<file path="config.mk">
export PLATFORM = ihp-sg13g2
export DESIGN_NAME = operand_entry_sequencer
export DESIGN_NICKNAME = d
export VERILOG_FILES = /design/src/rtl/operand_entry_sequencer.sv
export SDC_FILE = /design/constraint.sdc
export NUM_CORES = 1
export LEC_CHECK = 0
export BUFFER_PORTS_ARGS = -buffer_cell sg13g2_buf_2
export CAP_MARGIN = 20
export CORE_MARGIN = 35
export CORE_UTILIZATION = 35
export CTS_CLUSTER_SIZE = 5
export DETAILED_ROUTE_END_ITERATION = 10
export PLACE_DENSITY = 0.62
export SYNTH_ARGS = -nofsm -noshare
export SYNTH_HDL_FRONTEND = slang
export SYNTH_SLANG_ARGS = --single-unit
</file>
<file path="constraint.sdc">
create_clock -name clk -period 1.3 [get_ports clk]
set_clock_uncertainty 0.05 [all_clocks]
set_input_delay 0.325 -clock clk [delete_from_list [all_inputs] [get_ports clk]]
set_output_delay 0.325 -clock clk [all_outputs]
set_load 0.02 [all_outputs]
</file>
<file path="src/rtl/operand_entry_sequencer.sv">
// operand_entry_sequencer: drives the board wrapper's operand-entry protocol.
// Presents four latched 16-bit operands on sw_out and emulates KEY[0] press/release
// with settle, hold and gap timing long enough for the switch debouncer.
// Optional feature: define SEQ_ABORT_EN to add the abort input and aborted pulse output.

module operand_entry_sequencer #(
  parameter int unsigned SETTLE_CYCLES = 2048,
  parameter int unsigned HOLD_CYCLES   = 2048,
  parameter int unsigned GAP_CYCLES    = 2048
) (
  input  logic        clk,
  input  logic        rst,
  input  logic        go,
`ifdef SEQ_ABORT_EN
  input  logic        abort,
  output logic        aborted,
`endif
  input  logic [15:0] op_a,
  input  logic [15:0] op_b,
  input  logic [15:0] op_c,
  input  logic [15:0] op_d,
  output logic [16:0] sw_out,
  output logic        key0_n,
  output logic        busy,
  output logic [1:0]  index,
  output logic        seq_done
);

  localparam int unsigned MaxCycles =
      (SETTLE_CYCLES > HOLD_CYCLES) ?
      ((SETTLE_CYCLES > GAP_CYCLES) ? SETTLE_CYCLES : GAP_CYCLES) :
      ((HOLD_CYCLES > GAP_CYCLES) ? HOLD_CYCLES : GAP_CYCLES);
  localparam int unsigned CntW = $clog2(MaxCycles + 1);

  localparam logic [CntW-1:0] SettleLoad = CntW'(SETTLE_CYCLES - 1);
  localparam logic [CntW-1:0] HoldLoad   = CntW'(HOLD_CYCLES - 1);
  localparam logic [CntW-1:0] GapLoad    = CntW'(GAP_CYCLES - 1);
  localparam logic [CntW-1:0] CntOne     = CntW'(1);

  localparam logic [2:0] StIdle  = 3'd0;
  localparam logic [2:0] StSetup = 3'd1;
  localparam logic [2:0] StPress = 3'd2;
  localparam logic [2:0] StGap   = 3'd3;
  localparam logic [2:0] StDone  = 3'd4;

  logic [2:0]       state_q, state_d;
  logic [CntW-1:0]  cnt_q, cnt_d;
  logic [16:0]      sw_q, sw_d;
  logic             key_q, key_d;
  logic             busy_q, busy_d;
  logic [1:0]       index_q, index_d;
  logic             done_q, done_d;
  logic [3:0][15:0] ops_q, ops_d;
  logic [1:0]       next_index;
`ifdef SEQ_ABORT_EN
  logic             aborted_q, aborted_d;
`endif

  assign next_index = index_q + 2'd1;

  // Next-state logic: one operand per SETUP/PRESS/GAP round, four rounds, then DONE.
  always_comb begin
    state_d = state_q;
    cnt_d   = cnt_q;
    sw_d    = sw_q;
    key_d   = key_q;
    busy_d  = busy_q;
    index_d = index_q;
    done_d  = 1'b0;
    ops_d   = ops_q;
    case (state_q)
      StIdle: begin
        key_d = 1'b1;
        if (go) begin
          // Operands are captured here so later input changes cannot disturb entry.
          ops_d   = {op_d, op_c, op_b, op_a};
          state_d = StSetup;
          busy_d  = 1'b1;
          index_d = 2'd0;
          sw_d    = {1'b1, op_a};
          cnt_d   = SettleLoad;
        end
      end
      StSetup: begin
        if (cnt_q == '0) begin
          state_d = StPress;
          key_d   = 1'b0;
          cnt_d   = HoldLoad;
        end else begin
          cnt_d = cnt_q - CntOne;
        end
      end
      StPress: begin
        if (cnt_q == '0) begin
          state_d  = StGap;
          key_d    = 1'b1;
          sw_d[16] = 1'b0;
          cnt_d    = GapLoad;
        end else begin
          cnt_d = cnt_q - CntOne;
        end
      end
      StGap: begin
        if (cnt_q == '0) begin
          if (index_q != 2'd3) begin
            index_d = next_index;
            sw_d    = {1'b1, ops_q[next_index]};
            state_d = StSetup;
            cnt_d   = SettleLoad;
          end else begin
            state_d = StDone;
          end
        end else begin
          cnt_d = cnt_q - CntOne;
        end
      end
      StDone: begin
        done_d   = 1'b1;
        busy_d   = 1'b0;
        sw_d[16] = 1'b0;
        state_d  = StIdle;
      end
      default: begin
        state_d = StIdle;
        key_d   = 1'b1;
        busy_d  = 1'b0;
      end
    endcase
`ifdef SEQ_ABORT_EN
    aborted_d = 1'b0;
    // Abort only applies while a round is active; IDLE and DONE ignore it.
    if (abort && (state_q == StSetup || state_q == StPress || state_q == StGap)) begin
      state_d   = StIdle;
      key_d     = 1'b1;
      sw_d      = '0;
      busy_d    = 1'b0;
      index_d   = 2'd0;
      cnt_d     = '0;
      aborted_d = 1'b1;
    end
`endif
  end

  // State and output registers with synchronous active-high reset.
  always_ff @(posedge clk) begin
    if (rst) begin
      state_q   <= StIdle;
      cnt_q     <= '0;
      sw_q      <= '0;
      key_q     <= 1'b1;
      busy_q    <= 1'b0;
      index_q   <= 2'd0;
      done_q    <= 1'b0;
      ops_q     <= '0;
`ifdef SEQ_ABORT_EN
      aborted_q <= 1'b0;
`endif
    end else begin
      state_q   <= state_d;
      cnt_q     <= cnt_d;
      sw_q      <= sw_d;
      key_q     <= key_d;
      busy_q    <= busy_d;
      index_q   <= index_d;
      done_q    <= done_d;
      ops_q     <= ops_d;
`ifdef SEQ_ABORT_EN
      aborted_q <= aborted_d;
`endif
    end
  end

  assign sw_out   = sw_q;
  assign key0_n   = key_q;
  assign busy     = busy_q;
  assign index    = index_q;
  assign seq_done = done_q;
`ifdef SEQ_ABORT_EN
  assign aborted  = aborted_q;
`endif

endmodule
</file>
; ---- After elaboration in Yosys (flattened, before gate mapping)
; Index checks and enable logic that the tools add are counted.
[totals]
reg_bits = 101
inputBits = 67
output_inout_bits = 22
elab_cells = 71
[classes]
addsub = 2
magnitude_cmp = 1
eq_ne = 11
mux = 28
bitwise_logic = 2
n_reduce_logical = 15
[ops]
columns = operator, n
row1 = $mux 17, 3
row2 = $mux 12, 4
row3 = $pmux 12 s3, 1
row4 = $bmux 16 s2, 1
row5 = $pmux 16 s2, 1
row6 = $mux 16, 1
row7 = $mux 3, 5
row8 = $logic_not 12->1, 1
row9 = $ne 2x2->1 const B, 6
row10 = $pmux 3 s4, 1
row11 = $sub 12x1->12 const B, 1
row12 = $reduce_and 4->1, 2
row13 = $eq 3x2->1 const B, 2
row14 = $mux 2, 3
row15 = $reduce_and 3->1, 2
row16 = $reduce_and 5->1, 1
row17 = $mux 1, 4
row18 = $pmux 1 s4, 1
row19 = $pmux 2 s2, 1
row20 = $reduce_and 2->1, 2
row21 = $reduce_bool 4->1, 1
row22 = $reduce_or 2->1, 2
row23 = $eq 3x1->1 const B, 1
row24 = $eq 3x3->1 const B, 1
row25 = other kinds (10), 11

; ---- Longest topological paths before layout
; Gate-level depths: netlist of run 1.
[depth]
ltp_word = 6
mapped_depth = 9
depth_no_buf = 5

; ---- Least setup slack after synthesis of run 1
; No wires, ideal clock.
[synth_timing]
path_type = reg2reg
from = register index_q[0] (netlist: index[0])
to = register sw_q[10] (netlist: sw_out[10])
setup_ns = 0.128
arrival_time_ns = 1.076
setup_slack_ns = 0.046
path_stages_with_launch = 7
period_less_slack_ns = 1.254
path_cell_list = dfrbpq_1 -> buf_2 -> buf_1 -> mux4_1 -> mux2_1 -> nor2_1 -> nor3_2
[synth_via]
elab_chain_len = 6
word_cells_on_any_way = 9
[synth_rtl]
columns = item, line
row1 = "start, declared", 51  ; logic [1:0] index_q, index_d;
row2 = "start signal, assigned", 164  ; index_q <= index_d;
row3 = $add 2x1->2, 59  ; assign next_index = index_q + 2'd1;
row4 = $bmux 16 s2, 107  ; sw_d = {1'b1, ops_q[next_index]};
row5 = $mux 16 (not written as such), 107
row6 = $mux 17, 105  ; if (index_q != 2'd3) begin
row7 = $mux 17, 104  ; if (cnt_q == '0) begin
row8 = $pmux 16 s2, 71  ; case (state_q)
row9 = "end signal, assigned", 161  ; sw_q <= sw_d;
row10 = "end, declared", 48  ; logic [16:0] sw_q, sw_d;
; Parallel ways exist; a longest one is shown, timed or not. The select of a mux whose other input is x is not followed.
; A chain may end at the register's enable or synchronous reset.

; ---- Worst setup path after layout of run 1
[layout_timing]
from = register cnt_q[6]
to = register sw_q[14] (netlist: sw_out[14])
[layout_via]
elab_chain_len = 3
[layout_rtl]
columns = item, line
row1 = "start, declared", 47  ; logic [CntW-1:0] cnt_q, cnt_d;
row2 = "start signal, assigned", 160  ; cnt_q <= cnt_d;
row3 = $logic_not 12->1, 104
row4 = $ne 2x2->1 (no line), n/a
row5 = $reduce_and 4->1 (no line), n/a
; No other way between the ends.

==> out/metrics.yaml, run 1 <==
dp_hpwl_um: 17500
tap-cell-count: 0
grt_pass1_vias: 4660
maxCapViolations: 0
synth_flop_cell: "dfrbpq_1"
grt_pass1_wl_um: 31700
initial_core_util_pct: 36.3
synth.top_cell.area_share_pct: 52.1
syn_avg_cell_area_um2: 17.4
antenna_found_initial: 0
ant_nets: 0
dr.pass1.iters: 4
synth.ff_latch_count: 101
setup.worst_path.class: "flop to flop"
syn-instance-count: 547
rsz0062_at_grt: "yes"
htree_levels: 4
routed_wl_um: 21200
stdcell_count: 801
ir_drop_mv: 27.2
gp_congestion: 0.514
worstPathCellList: "or4_1 -> nor3_2 -> a21oi_2 -> buf_8 -> buf_2 -> nor2b_1 -> nor3_2"
power.switching_mw: 1.38
die_y_um: 235
cp_max_fo: 8
rows: 42
hold_ws_ps: 146
hold_viol_final: 0
synthTopCellsByArea: "dfrbpq_1, nand2_1, a21oi_1, mux4_1, mux2_1"
fin_crit_ps: 1270
synth_cell_types: 35
yosys_warnings: 1
placed_area_um2: 11300
r2r_cells: 7
io_pins: 89
clockRootBuffer: "buf_8"
synth_most_common_cell: "nand2_1"
grt_max_degree: 17
drv_fanout: 1
drt_iter0_drc: 147
clock_tree.buffer_depth: 2
die_w_um: 235
path_clk_slew_ps: 30
multiInputGateArea_um2: 4090
vias: 4358
post_route_cells_drive_above_1_share_pct: 22.0
pwr-share-seq_pct: 56.3
cp_common_cell: "nor3_2"
setup_ws_ps: 32.7
synth_largest_area_cell: "dfrbpq_1"
worstPathArrival_ps: 1390
routedWlPerCell_um: 26.5
place_inst: 765
gr-total-overflow: 0
nets: 859
hold_depth: 3
tns_ps: 0
critical_path.startpoint_type: "flop"
fin_util_pct: 47.3
p_leak_nw: 923
cp_slowest_cell: "or4_1"
p_sw_share_pct: 17.3
io_buffer_count: 88
fin_crit_sh_pct: 97.5
yosys-top-cells-count: "nand2_1, dfrbpq_1, a21oi_1"
cts_buffers: 17
vias_per_cell: 5.44
internal_power_mw: 6.62
failed_checks: "fanout limit"
core-area_um2: 26100
cp-end-kind: "flop"
hp-class: "input port to flop"
dieArea_um2: 55100
regArea_um2: 4950
syn_to_final_growth_pct: 30.1
p_clk_share_pct: 34.9
cts_tree: "done"
fill_cells: 1579
syn-cell-area_um2: 9500
seq_area_frac_synth_pct: 52.1
grt.total_usage_pct: 5.11
cp_data_required_time_ps: 1420
p_total_mw: 8.00
postLayoutCellArea_um2: 12400
status: "complete, but fails checks"
pre_cts_ws_ps: -11.5
cts_sinks: 101
combPwrFrac_pct: 8.8
max-slew-margin-rel_pct: 90.1
drc: 0
tightest_slew_ps: 247
crit_path_max_incr_delay_ps: 270
fmax_mhz: 789
power.density_nw_per_um2: 647
setup_viol: 0
clkLatencyLatePin_ps: 300
maxSlewViolCount: 0
antenna_cells: 0
## layer usage
layer / track usage [%] / part of all wire [%] / vias to the layer above / wire [um]
Metal5: 0 / 0 / - / 0
Metal4: 0.0702 / 1.4 / 0 / 300
Metal3: 8.50 / 46 / 54 / 9700
Metal2: 12.2 / 53 / 1947 / 11200
Metal1: - / - / 2357 / -
## repair_timing
action / CTS / global route
setup buffers: 2 / 6
gates cloned: 0 / 0
resized for setup: 2 / 34
setup endpoints to repair: 11 / 40
hold buffers: 0 / 0
pin swaps: 1 / 20
## sequential cells by signal (all words and copies together) (netlist names)
| register | cells |
|---|---|
| ops_q | 64 |
| cnt_q | 12 |
| key0_n | 1 |
| sw_out | 17 |
| seq_done | 1 |
| busy | 1 |
| index | 2 |
| state_q | 3 |
## cell usage in the layout, fill, tap and decap left out, types with 2 or more instances in the layout
| master | netlist | routed |
|---|---|---|
| buf_2 | 12 | 108 |
| and2_1 | 7 | 7 |
| nand2b_1 | 2 | 2 |
| nand3_1 | 9 | 9 |
| a22oi_1 | 2 | 2 |
| mux4_1 | 16 | 16 |
| mux2_1 | 16 | 16 |
| o21ai_1 | 6 | 6 |
| or2_1 | 4 | 4 |
| nor3_2 | 12 | 16 |
| nor2b_2 | 0 | 8 |
| buf_8 | 2 | 12 |
| buf_1 | 28 | 48 |
| or3_1 | 4 | 4 |
| buf_4 | 5 | 6 |
| nor4_1 | 4 | 3 |
| nor3_1 | 19 | 15 |
| nor2b_1 | 17 | 9 |
| a21oi_1 | 76 | 76 |
| dfrbpq_1 | 101 | 99 |
| nor2_1 | 36 | 34 |
| dfrbpq_2 | 0 | 2 |
| nor2_2 | 1 | 3 |
| nor4_2 | 1 | 2 |
| inv_1 | 11 | 22 |
| a221oi_1 | 9 | 9 |
| nand2_1 | 137 | 136 |
| buf_16 | 1 | 17 |
| tiehi | 1 | 101 |
## final timing paths
| check | slack, ps | to | start |
|---|---|---|---|
| max | 30 | sw_out[14]$_SDFFE_PP0P_ | cnt_q[6]$_SDFFE_PP0P_ |
| max reg2reg | 30 | sw_out[14]$_SDFFE_PP0P_ | cnt_q[6]$_SDFFE_PP0P_ |
| min | 150 | ops_q[25]$_SDFFE_PP0P_ | op_b[9] |
| min reg2reg | 230 | cnt_q[11]$_SDFFE_PP0P_ | cnt_q[11]$_SDFFE_PP0P_ |
## critical path: cells and delay by family, from the launching register on
| family | cells | cell delay (ps) |
|---|---|---|
| AND/OR/NAND/NOR | 4 | 590 |
| AO/OA/AOI/OAI | 1 | 110 |
| buffers and inverters | 2 | 200 |
| flip-flops | 1 | 190 |
## logic make-up after synthesis
family / Yosys count / synth area share, %
AND/OR/NAND/NOR: 258 / 22.8
XOR/XNOR: 1 / 0.153
multiplexers: 32 / 9.47
buffers and inverters: 59 / 5.65
flip-flops: 101 / 52.1
other: 1 / 0.0764
AO/OA/AOI/OAI: 95 / 9.72
## power by group through the flow
stage	sequential (mW)	combinational [mW]	clock, mW
2_1_floorplan	4.53	0.401	0
6_report	4.50	0.704	2.79
3_3_place_gp	4.53	0.645	0
3_5_place_dp	4.53	0.666	0
5_1_grt	4.51	0.784	2.96
4_1_cts	4.50	0.671	2.85
## final cells by class
cell class	instances	share of cell area [%]
Multi-Input combinational cell	386	33.1
Sequential cell	101	40.1
Clock inverter	11	0.484
Clock buffer	17	6.06
Tie cell	101	5.93
Timing Repair Buffer	174	13.9
Inverter	11	0.484
Power figures use the tool's default switching activity.
==> run 2, diff against run 1 <==
- MAX_ROUTING_LAYER: default -> Metal4
==> run 2 against run 1 <==
Sequential power about the same; fmax increased by 0.75%; utilization increased by 0.21 points; register-to-register slack about the same; clock power about the same; first-iteration DRC count increased by 11%; power increased by 0.33%; critical path depth unchanged; global-route usage increased by 2.0 points; worst hold slack got worse by 1.2 ps; routed wire length increased by 0.82%; the run still ends with fanout limit unresolved; via count increased by 1.1%.
==> out/metrics.yaml, run 2 (synthesized netlist as in run 1, its figures left out) <==
status: "complete, but fails checks"
failed_checks: "fanout limit"
setup_ws_ps: 42.0
cp_top_family: "simple AND/OR/NAND/NOR gates"
crit_path_max_incr_delay_ps: 250
power.density_nw_per_um2: 646
setup_viol: 0
max-slew-margin-rel_pct: 90.0
initial_core_util_pct: 36.3
grt.total_usage_pct: 7.07
critical_path.startpoint_type: "flop"
cp_slowest_cell: "or4_1"
rr_endpoint: "state_q[0]$_SDFFE_PP0P_"
fin_crit_ps: 1260
dr.pass1.iters: 4
fin_crit_sh_pct: 96.8
tap-cell-count: 0
setup.worst_path.class: "flop to flop"
core-area_um2: 26100
path_buf_inv: 2
r2r_cells: 7
vias_per_cell: 5.50
maxSlewViolCount: 0
tns_ps: 0
drc: 0
tightest_slew_ps: 252
hold_ws_ps: 145
maxCapViolations: 0
dieArea_um2: 55100
io_pins: 89
worstReg2RegStart: "cnt_q[6]$_SDFFE_PP0P_"
cp_data_required_time_ps: 1440
rsz0062_at_grt: "yes"
largest_register_ffs: 64
ant_nets: 0
gp_congestion: 0.640
cts_tree: "done"
top_register: "ops_q"
grt_pass1_wl_um: 31700
ir_drop_mv: 27.5
rows: 42
gr-total-overflow: 0
hp-class: "input port to flop"
nets: 859
htree_levels: 4
hold_viol_final: 0
die_y_um: 235
stdcell_count: 801
postCtsHoldBufs: 0
endpoint: "state_q[0]$_SDFFE_PP0P_"
drt_iter0_drc: 163
clockRootBuffer: "buf_8"
drv_fanout: 1
grt_pass1_vias: 4686
antenna_found_initial: 0
pre_cts_ws_ps: -11.5
die_w_um: 235
syn_to_final_growth_pct: 30.7
io_buffer_count: 88
cts_sinks: 101
path_clk_slew_ps: 30
routedWlPerCell_um: 26.7
place_inst: 765
fmax_mhz: 795
dp_hpwl_um: 17500
cp_max_fo: 3
worstPathArrival_ps: 1390
vias: 4407
cp-end-kind: "flop"
reg2reg_setup_slack_ps: 40
critical_path_depth: 7
post_route_cells_drive_above_1_share_pct: 22.3
routed_wl_um: 21400
final_common_cell: "nand2_1"
p_leak_nw: 920
clock_tree.buffer_depth: 2
cp-startpoint: "cnt_q[6]$_SDFFE_PP0P_"
clkLatencyLatePin_ps: 300
worstPathCellList: "or4_1 -> buf_4 -> nor4_2 -> buf_1 -> nand2_1 -> a22oi_1 -> and2_1"
cts_buffers: 17
grt_max_degree: 17
final_cell_mix: "nand2_1, buf_2, tiehi, dfrbpq_1, a21oi_1"
antenna_cells: 0
run 2: worst reg2reg max path, delay by kind of cell, from the launching register on:
kind	cells	stage delay, ps
and+or+nand+nor	4	590
buffers and inverters	2	240
DFF	1	190
AOI/OAI and AO/OA	1	90
run 2: per-layer routing:
metal | wire length (um) | up-vias | part of all wire (%) | global-route usage [%]
Metal1 | - | 2352 | - | -
Metal2 | 11200 | 1998 | 52 | 12.3
Metal3 | 9830 | 57 | 46 | 8.48
Metal4 | 351 | 0 | 1.6 | 0.0468
Metal5 | 0 | - | 0 | -
run 2: area by class of cell:
cell class	instances	area (um2)
Sequential cell	101	4950
Timing Repair Buffer	174	1760
Fill cell	1577	13700
Tie cell	101	733
Inverter	11	59.9
Clock buffer	17	749
Multi-Input combinational cell	386	4100
Clock inverter	11	59.9
run 2: repair_timing:
action                                  in CTS  in global routing
gates resized for setup                      2                 38
hold endpoints to repair                     0                  0
setup buffers                                2                  6
pin swaps                                    1                 25
cloned                                       0                  0
endpoints found under the setup margin      11                 40
run 2: worst min-delay path by stage:
stage | slack, ps | cells after the start | startpoint | to
2_1_floorplan | 200 | 2 | cnt_q[11]$_SDFFE_PP0P_ | cnt_q[11]$_SDFFE_PP0P_
3_3_place_gp | 220 | 2 | cnt_q[11]$_SDFFE_PP0P_ | cnt_q[11]$_SDFFE_PP0P_
3_5_place_dp | 220 | 2 | cnt_q[11]$_SDFFE_PP0P_ | cnt_q[11]$_SDFFE_PP0P_
4_1_cts | 120 | 3 | op_b[12] | ops_q[28]$_SDFFE_PP0P_
5_1_grt | 120 | 3 | op_b[9] | ops_q[25]$_SDFFE_PP0P_
6_report | 150 | 3 | op_b[9] | ops_q[25]$_SDFFE_PP0P_
run 2: where the power goes:
group / internal (mW) / switching (mW) / total, mW
clock: 1.87 / 0.935 / 2.80
combinational: 0.331 / 0.390 / 0.721
sequential: 4.43 / 0.0705 / 4.50
run 2: stage by stage:
step,cell area [um2],power (mW),util (%)
final,12400,8.02,47.5
after global routing,12400,8.28,47.5
after CTS,12100,8.02,46.4
after detailed placement,11300,5.20,43.2
after global placement,11300,5.17,43.2
after floorplan,10200,4.94,-
